## config.mk

```make
export PLATFORM = ihp-sg13g2
export DESIGN_NAME = io_uart_in_flat
export DESIGN_NICKNAME = d
export VERILOG_FILES = /design/src/rtl/io_uart_in_if.sv /design/src/rtl/io_uart_in.sv /design/src/flat_wrapper.sv
export SDC_FILE = /design/constraint.sdc
export NUM_CORES = 1
export LEC_CHECK = 0
export BUFFER_PORTS_ARGS = -buffer_cell sg13g2_buf_2
export CORE_MARGIN = 20
export CORE_UTILIZATION = 30
export DETAILED_ROUTE_END_ITERATION = 16
export PLACE_DENSITY = 0.51
export SLEW_MARGIN = 0
export SYNTH_ARGS = -nofsm -noshare
export SYNTH_HDL_FRONTEND = slang
export SYNTH_SLANG_ARGS = --single-unit
export TNS_END_PERCENT = 20
```

## constraint.sdc

```tcl
create_clock -name clk -period 3.2 [get_ports clk]
set_clock_uncertainty 0.05 [all_clocks]
set_input_delay 0.64 -clock clk [delete_from_list [all_inputs] [get_ports clk]]
set_output_delay 0.64 -clock clk [all_outputs]
set_load 0.05 [all_outputs]
```

## src/rtl/io_uart_in_if.sv

```systemverilog
// dma_io register bus seen by io_uart_in: word-addressed writes, strobed reads,
// and a daisy-chained read-data path (rdata_in -> rdata).
interface io_uart_in_if;
    logic        we;
    logic [13:0] wadr;
    logic [31:0] wdata;
    logic [13:0] radr;
    logic        radr_en;
    logic [31:0] rdata_in;
    logic [31:0] rdata;

    modport master (
        output we, wadr, wdata, radr, radr_en, rdata_in,
        input  rdata
    );

    modport slave (
        input  we, wadr, wdata, radr, radr_en, rdata_in,
        output rdata
    );
endinterface

```

## src/rtl/io_uart_in.sv

```systemverilog
// UART receive FIFO with dma_io data/status registers and a level RX interrupt.
// Optional macro IO_UART_IN_IRQ_EN adds the irq_en control bit and drives rx_irq.
module io_uart_in #(
    parameter logic [13:0] DATA_ADR    = 14'h3E00,
    parameter logic [13:0] STAT_ADR    = 14'h3E01,
    parameter int unsigned FDEPTH_LOG2 = 4
) (
    input  logic             clk,
    input  logic             rst,
    input  logic [7:0]       rx_char,
    input  logic             rx_char_we,
    io_uart_in_if.slave      dma_io,
    output logic             rx_irq
);

    localparam int unsigned DEPTH = 1 << FDEPTH_LOG2;
    localparam int unsigned CNT_W = FDEPTH_LOG2 + 1;

    logic [7:0]             fifo_mem [DEPTH];
    logic [FDEPTH_LOG2-1:0] wr_ptr, rd_ptr, wr_ptr_nxt, rd_ptr_nxt;
    logic [CNT_W-1:0]       count, count_nxt;
    logic                   overrun, overrun_nxt;
    logic [31:0]            rd_reg;
    logic                   rd_hit;
    logic                   irq_bit;

    logic data_hit, stat_hit, wr_stat, flush, ovr_clr;
    logic full, not_empty, push, pop, ovr_evt;
    logic [31:0] status;
    logic unused_wdata;

    assign data_hit  = dma_io.radr_en && (dma_io.radr == DATA_ADR);
    assign stat_hit  = dma_io.radr_en && (dma_io.radr == STAT_ADR);
    assign wr_stat   = dma_io.we && (dma_io.wadr == STAT_ADR);
    assign flush     = wr_stat && dma_io.wdata[3];
    assign ovr_clr   = wr_stat && dma_io.wdata[2];

    assign full      = (count == CNT_W'(DEPTH));
    assign not_empty = (count != '0);

    // A pop frees the slot, so a push into a full FIFO still lands; flush drops it silently.
    assign pop       = data_hit && not_empty;
    assign push      = rx_char_we && (!full || pop) && !flush;
    assign ovr_evt   = rx_char_we && full && !pop && !flush;

    assign status = {19'd0, 9'(count), irq_bit, overrun, full, not_empty};

    assign unused_wdata = ^{dma_io.wdata[31:4], dma_io.wdata[1:0]};

    always_comb begin
        wr_ptr_nxt  = wr_ptr;
        rd_ptr_nxt  = rd_ptr;
        count_nxt   = count;
        overrun_nxt = overrun;
        if (flush) begin
            wr_ptr_nxt = '0;
            rd_ptr_nxt = '0;
            count_nxt  = '0;
        end else begin
            if (push) wr_ptr_nxt = wr_ptr + 1'b1;
            if (pop)  rd_ptr_nxt = rd_ptr + 1'b1;
            if (push && !pop)      count_nxt = count + 1'b1;
            else if (pop && !push) count_nxt = count - 1'b1;
        end
        // A new overrun in the same cycle as a clear keeps the flag set.
        if (ovr_evt)      overrun_nxt = 1'b1;
        else if (ovr_clr) overrun_nxt = 1'b0;
    end

    always_ff @(posedge clk) begin
        if (push) fifo_mem[wr_ptr] <= rx_char;
    end

    always_ff @(posedge clk or posedge rst) begin
        if (rst) begin
            wr_ptr  <= '0;
            rd_ptr  <= '0;
            count   <= '0;
            overrun <= 1'b0;
            rd_reg  <= '0;
            rd_hit  <= 1'b0;
        end else begin
            wr_ptr  <= wr_ptr_nxt;
            rd_ptr  <= rd_ptr_nxt;
            count   <= count_nxt;
            overrun <= overrun_nxt;
            rd_hit  <= data_hit || stat_hit;
            if (data_hit)
                rd_reg <= not_empty ? {23'd0, 1'b1, fifo_mem[rd_ptr]} : '0;
            else if (stat_hit)
                rd_reg <= status;
        end
    end

    assign dma_io.rdata = rd_hit ? rd_reg : dma_io.rdata_in;

`ifdef IO_UART_IN_IRQ_EN
    logic irq_en, irq_en_nxt;

    assign irq_en_nxt = wr_stat ? dma_io.wdata[0] : irq_en;
    assign irq_bit    = irq_en;

    always_ff @(posedge clk or posedge rst) begin
        if (rst) begin
            irq_en <= 1'b0;
            rx_irq <= 1'b0;
        end else begin
            irq_en <= irq_en_nxt;
            rx_irq <= irq_en_nxt && (count_nxt != '0);
        end
    end
`else
    assign irq_bit = 1'b0;
    assign rx_irq  = 1'b0;
`endif

endmodule

```

## src/flat_wrapper.sv

```systemverilog
// flat-port wrapper written by rule: the top's interface ports become plain ports
module io_uart_in_flat 
#(
    parameter logic [13:0] DATA_ADR    = 14'h3E00,
    parameter logic [13:0] STAT_ADR    = 14'h3E01,
    parameter int unsigned FDEPTH_LOG2 = 4
)
  (clk, rst, rx_char, rx_char_we, rx_irq, dma_io_we, dma_io_wadr, dma_io_wdata, dma_io_radr, dma_io_radr_en, dma_io_rdata_in, dma_io_rdata);
  io_uart_in_if dma_io_i ();
  input  logic clk;
  input  logic rst;
  input  logic [7:0] rx_char;
  input  logic rx_char_we;
  output logic rx_irq;
  input wire logic [$bits(dma_io_i.we)-1:0] dma_io_we;
  input wire logic [$bits(dma_io_i.wadr)-1:0] dma_io_wadr;
  input wire logic [$bits(dma_io_i.wdata)-1:0] dma_io_wdata;
  input wire logic [$bits(dma_io_i.radr)-1:0] dma_io_radr;
  input wire logic [$bits(dma_io_i.radr_en)-1:0] dma_io_radr_en;
  input wire logic [$bits(dma_io_i.rdata_in)-1:0] dma_io_rdata_in;
  output wire logic [$bits(dma_io_i.rdata)-1:0] dma_io_rdata;
  assign dma_io_i.we = dma_io_we;
  assign dma_io_i.wadr = dma_io_wadr;
  assign dma_io_i.wdata = dma_io_wdata;
  assign dma_io_i.radr = dma_io_radr;
  assign dma_io_i.radr_en = dma_io_radr_en;
  assign dma_io_i.rdata_in = dma_io_rdata_in;
  assign dma_io_rdata = dma_io_i.rdata;
  io_uart_in #(.DATA_ADR(DATA_ADR), .STAT_ADR(STAT_ADR), .FDEPTH_LOG2(FDEPTH_LOG2)) u_core (.clk(clk), .rst(rst), .rx_char(rx_char), .rx_char_we(rx_char_we), .dma_io(dma_io_i), .rx_irq(rx_irq));
endmodule
```

==> reports/metrics.yaml, run 1 <==
cts:
  worstSkewPairLatency_ns: 0.36
  postCtsSetupRepairBufs: 0
  cts_tree: "done"
  cts.clk_slew.worst_paths_ns: 0.03
  cts_buffer_depth: 3
  cts_resized: 0
  cts_root_buffer: "buf_8"
  cts_hold_buf: 0
  htree_num_levels: 5
  cts_buffers: 49
  clock-sinks: 152
pwr:
  switching_power_mw: 1.42
  p_clk_frac: 0.291
  intPower_mw: 5.96
  p_leak_nw: 1880
  power_frac_comb: 0.168
  power_frac_seq: 0.541
  powerDensity_nw_per_um2: 431
  ir_worst_vdd_v: 0.00345
  sw_frac_of_total: 0.192
  power.total_mw: 7.39
logic_synthesis:
  syn_avg_cell_area_um2: 24.1
  synth_cells: 579
  netlist_area_um2: 13900
  yosysSeqAreaShare: 0.534
  yosysUniqueCellTypes: 35
  yosys_warnings: 1
  ys_seq_elements: 152
routing:
  first_pass_iters: 4
  routed_wl_um: 27600
  wire_per_inst_um: 31.9
  drc: 0
  via_per_inst: 5.71
  dr_total_vias: 4935
  dr.first_iter.drc_count: 115
  ant_nets: 0
timing:
  setup_violations: 0
  fin_crit_ns: 2.24
  slew_violations: 0
  fmax_mhz: 446
  hold_viol: 0
  relSlewSlack: 0.724
  period_share: 0.700
  hold-worst-slack_ns: 0.244
  rsz0062_at_grt: "false"
  worst-slew-pin-transition_ns: 0.692
  drv_fanout: 1
  fin_ws_ns: 0.960
  tns_ns: 0
grt:
  grt_pass1_vias: 5523
  gr-usage-metal4: 0
  grt_pass1_wl_um: 41200
  grtUsagemetal2: 0.123
  grtUsageTotal: 0.0566
  grtUsagemetal3: 0.105
  busiest_layer: "Metal2"
  overflow: 0
  antenna_found_initial: 0
  grt_max_degree: 17
floorplan:
  core_um2: 45500
  start_util: 0.306
  chipWidth_um: 256
  die_area_um2: 65300
  pin_count: 138
  rows: 56
  die_h_um: 256
  nWellTaps: 0
worst_setup_path:
  path_cells: "buf_2 -> or2_1 -> nor4_2 -> a21oi_2 -> nor4_2 -> nand3b_1 -> mux2_1"
  worst_ep_arrival_time_ns: 2.44
  critPathBufInv: 1
  cp_slowest_stage_delay_ns: 0.63
  worst-path-stages: 7
  cpMostUsedCell: "nor4_2"
  end_kind: "flop"
  r2r_start: "u_core.count[0]"
  r2r_cells: 6
  required_ns: 3.40
  worstSetupStartpoint: "dma_io_radr[2]"
  critPathMaxFanout: 8
  crit_path_start_kind: "input port"
  path_class: "input port to flop"
  path_delay_family: "simple AND/OR/NAND/NOR gates"
  cp_slowest_cell: "nand3b_1"
placed_design:
  dp_slack_ns: 0.523
  io_buffers: 106
  gp_congestion: 0.601
  post-dp-hpwl_um: 20300
cells_and_area:
  areaGrowthSynthToFinish_pct: 23.1
  nNetsFinal: 964
  antenna_cells: 0
  fill_cells: 2803
  multiInputGateArea_um2: 5770
  largest_reg_flops: 128
  drive_gt1_frac: 0.202
  regArea_um2: 7450
  fin_util: 0.377
min_path:
  min_from: "u_core.rd_reg[0]"
  min_path_type: "flop to flop"
  hold_depth: 2
status:
  violations: "fanout limit"
  outcome: "finished with violations"
run:
  maxCapViolCount: 0
-- metrics by stage --
step | area (µm²) | cells
floorplan | 14900 | 706
global placement | 15600 | 808
detailed placement | 15600 | 808
CTS | 17100 | 865
global route | 17100 | 865
finish | 17100 | 865
-- Yosys cell counts --
cell type	count	area, µm²
dfrbpq_1	152	7450
mux2_1	142	2580
mux4_1	40	1520
buf_1	34	247
nor2_1	27	196
nor2b_1	26	236
nand2_1	20	145
a21oi_1	12	109
inv_1	11	59.9
buf_2	10	90.7
o21ai_1	9	81.6
a22oi_1	8	86.8
buf_4	8	116
buf_8	8	189
nand2b_1	8	72.6
nand3_1	7	63.5
nor2_2	7	76.2
nor3_1	6	54.4
nand4_1	5	54.4
or2_1	5	45.4
xnor2_1	5	72.6
xor2_1	5	72.6
a21o_1	4	50.8
nand3b_1	3	38.1
nor4_2	3	65.3
and2_1	2	18.1
nor2b_2	2	25.4
nor4_1	2	21.8
or4_1	2	29.0
a21oi_2	1	14.5
a221oi_1	1	14.5
and4_1	1	14.5
nand2_2	1	10.9
tiehi	1	7.26
tielo	1	7.26
-- cells in the final DEF, fill, tap and decap left out --
master    Yosys  routed
a21o_1        4       4
a21oi_1      12      12
a21oi_2       1       1
a221oi_1      1       1
a22oi_1       8       8
and2_1        2       2
and4_1        1       1
buf_1        34      50
buf_16        0      16
buf_2        10     111
buf_4         8       1
buf_8         8      33
dfrbpq_1    152     152
inv_1        11      19
mux2_1      142     142
mux4_1       40      40
nand2_1      20      20
nand2_2       1       1
nand2b_1      8       8
nand3_1       7       7
nand3b_1      3       3
nand4_1       5       5
nor2_1       27      27
nor2_2        7       7
nor2b_1      26      26
nor2b_2       2       2
nor3_1        6       6
nor4_1        2       2
nor4_2        3       3
o21ai_1       9       9
or2_1         5       5
or4_1         2       2
tiehi         1     128
tielo         1       1
xnor2_1       5       5
xor2_1        5       5
-- final timing paths --
path	to	slack, ns
min reg2reg	u_core.rd_reg[0]	0.24
max	u_core.fifo_mem[8][0]	0.96
min	u_core.rd_reg[0]	0.24
max in group asynchronous	u_core.rd_ptr[1]	2.06
min in group asynchronous	u_core.rd_reg[3]	0.57
max reg2reg	u_core.fifo_mem[8][0]	1.34
-- power by group through the flow --
stage / Combinational [mW] / Sequential (mW) / Clock, mW
after detailed placement: 1.24 / 4.02 / 0
after CTS: 1.26 / 4.00 / 2.17
after global placement: 1.24 / 4.02 / 0
after floorplan: 1.07 / 3.89 / 0
after global routing: 1.36 / 4.06 / 2.26
final: 1.24 / 3.99 / 2.15
-- cells by family (layout without fill, tap and decap cells) --
| group | count (synthesis) | in the layout | synth area share |
|---|---|---|---|
| multiplexers | 182 | 182 | 0.294 |
| flip-flops | 152 | 152 | 0.534 |
| AND/OR/NAND/NOR | 127 | 127 | 0.0837 |
| buffers and inverters | 71 | 230 | 0.0504 |
| AO/OA/AOI/OAI | 35 | 35 | 0.0256 |
| XOR/XNOR | 10 | 10 | 0.0104 |
| other | 2 | 129 | 0.00104 |
-- cell type report --
type | count | share of cell area
Clock buffer | 49 | 0.0877
Multi-Input combinational cell | 354 | 0.337
Timing Repair Buffer | 162 | 0.0807
Clock inverter | 8 | 0.00254
Sequential cell | 152 | 0.434
Inverter | 11 | 0.00349
Tie cell | 129 | 0.0546
-- worst min-delay path, stage by stage, from the launching register on --
cell	delay (ns)
dfrbpq_1	0.18
nand2_1	0.04
o21ai_1	0.04
-- layer usage --
layer,part of all wire,vias to the layer above,wire length (µm)
Metal1,-,2673,-
Metal2,0.48,2238,13100
Metal3,0.52,24,14300
Metal4,0.0046,0,128
Metal5,0,-,0
Note: power is estimated with default switching activity, not from simulation.
==> run 2: changes to the inputs <==
ABC_AREA = 1   (was default)
clock period = 2.1 ns   (was 3.2 ns; I/O delays follow)
==> reports/metrics.yaml, run 2 <==
status:
  outcome: "finished with violations"
  violations: "fanout limit"
cts:
  htree_num_levels: 5
  worstSkewPairLatency_ns: 0.38
  cts_hold_buf: 0
  cts_resized: 0
  clock-sinks: 152
  cts_root_buffer: "buf_8"
  postCtsSetupRepairBufs: 0
  cts_tree: "done"
  cts_buffer_depth: 3
  cts.clk_slew.worst_paths_ns: 0.03
  cts_buffers: 49
routing:
  wire_per_inst_um: 25.4
  via_per_inst: 5.43
  routed_wl_um: 31200
  drc: 0
  ant_nets: 0
  dr_total_vias: 6683
  dr.first_iter.drc_count: 245
  first_pass_iters: 4
worst_setup_path:
  ff2ff_setup_slack_ns: 0.36
  r2r-end: "u_core.rd_reg[1]"
  crit_path_start_kind: "flop"
  r2r_cells: 10
  crit_path_end: "u_core.rd_reg[1]"
  end_kind: "flop"
  path_class: "flop to flop"
  required_ns: 2.31
  worstSetupStartpoint: "u_core.rd_ptr[1]"
  r2r_start: "u_core.rd_ptr[1]"
  critPathMaxFanout: 8
  worst_ep_arrival_time_ns: 1.96
logic_synthesis:
  synth_cells: 890
  syn_avg_cell_area_um2: 16.0
  synth_top_area_share: 0.522
  synth_ff_type: "dfrbpq_1"
  netlist_area_um2: 14300
  yosysTopAreaCell: "dfrbpq_1"
  ys_seq_elements: 152
  synth_most_common_cell: "dfrbpq_1"
  yosysSeqAreaShare: 0.522
  synth_commonest_cells: "dfrbpq_1, nand2_1, o21ai_1, a21oi_1, nand2b_1"
  yosys_warnings: 1
  synth.area.top_cells: "dfrbpq_1, o21ai_1, nand2_1"
  yosysUniqueCellTypes: 31
floorplan:
  chipWidth_um: 258
  nWellTaps: 0
  die_area_um2: 66600
  start_util: 0.310
  die_h_um: 258
  rows: 56
  pin_count: 138
  core_um2: 46000
timing:
  fin_crit_ns: 1.74
  drv_fanout: 1
  worst-slew-pin-transition_ns: 0.373
  relSlewSlack: 0.851
  fmax_mhz: 574
  setup_violations: 0
  fin_ws_ns: 0.357
  hold_viol: 0
  rsz0062_at_grt: "false"
  period_share: 0.830
  hold-worst-slack_ns: 0.200
  slew_violations: 0
  tns_ns: 0
placed_design:
  dp.cells: 1174
  placed_area_um2: 16200
  dp_slack_ns: 0.158
  gp_congestion: 0.497
  io_buffers: 106
  post-dp-hpwl_um: 24400
cells_and_area:
  instances_no_fill: 1231
  final_area_um2: 17800
  areaGrowthSynthToFinish_pct: 24.6
  final_cell_mix: "dfrbpq_1, nand2_1, tiehi"
  largest_reg_flops: 128
  antenna_cells: 0
  layout_commonest_cell: "dfrbpq_1"
  fin_util: 0.386
  nNetsFinal: 1330
  drive_gt1_frac: 0.198
grt:
  grt_pass1_vias: 6987
  grt_max_degree: 17
  grtUsageTotal: 0.0623
  overflow: 0
  antenna_found_initial: 0
  grt_pass1_wl_um: 47200
min_path:
  min_path_type: "input port to flop"
pwr:
  ir_worst_vdd_v: 0.0210
  power.total_mw: 11.0
  powerDensity_nw_per_um2: 621
  p_leak_nw: 1850
run:
  maxCapViolCount: 0
==> run 2: cell types whose count changed after synthesis, moves of 10 or more <==
cell      previous run  this run
buf_8                8        21
o21ai_1              9       127
inv_2                0        10
nand3_1              7        58
mux2_1             142         3
a22oi_1              8        29
nand2_2              1        37
a21oi_1             12        67
nand2b_1             8        60
inv_1               11        38
mux4_1              40         0
nand2_1             20       133
==> run 2: layer usage <==
layer,vias up,GRT usage,wire (µm)
Metal1,3627,-,-
Metal2,3022,0.140,15300
Metal3,34,0.112,15800
Metal4,0,0,134
Metal5,-,0,0
==> run 2: worst max-delay path, stage by stage (launching register included) <==
cell	delay, ns
dfrbpq_1	0.19
inv_1	0.13
nor2_1	0.27
buf_2	0.23
buf_1	0.17
a22oi_1	0.11
a21oi_1	0.09
nor3_1	0.07
or3_1	0.17
a21oi_1	0.08
a21o_1	0.08
==> run 2: worst min path at each step <==
stage / startpoint / endpoint / slack, ns / cells after the start
floorplan: u_core.fifo_mem[0][0] / u_core.fifo_mem[0][0] / 0.22 / 2
global placement: u_core.fifo_mem[8][1] / u_core.fifo_mem[8][1] / 0.22 / 2
detailed placement: u_core.fifo_mem[8][5] / u_core.fifo_mem[8][5] / 0.23 / 2
CTS: rx_char[4] / u_core.fifo_mem[4][4] / 0.18 / 3
global route: rx_char[7] / u_core.fifo_mem[13][7] / 0.18 / 3
finish: rx_char[4] / u_core.fifo_mem[4][4] / 0.20 / 3
==> run 2: cells by family (layout without fill, tap and decap cells) <==
group	count (synthesis)	in the layout	share of synthesized area
and+or+nand+nor	395	395	0.241
other	2	129	0.00102
AOI/OAI and AO/OA	226	226	0.148
xor gates and xnor gates	3	3	0.00305
buffers and inverters	109	323	0.0807
muxes	3	3	0.00382
DFF	152	152	0.522
==> run 2: final cells by class <==
| class | instances | area (µm²) |
|---|---|---|
| flip-flops and latches | 152 | 7450 |
| tie cells | 129 | 936 |
| fillers | 2983 | 28300 |
| clock buffers | 49 | 1500 |
| multi-input cells | 627 | 5650 |
| inverters | 50 | 301 |
| repair buffers | 216 | 1890 |
| clock inverters | 8 | 43.5 |
==> run 2: power by group <==
part	internal [mW]	switching [mW]	total (mW)
Sequential	5.54	0.418	5.96
Clock	2.27	1.02	3.29
Combinational	0.817	0.971	1.79
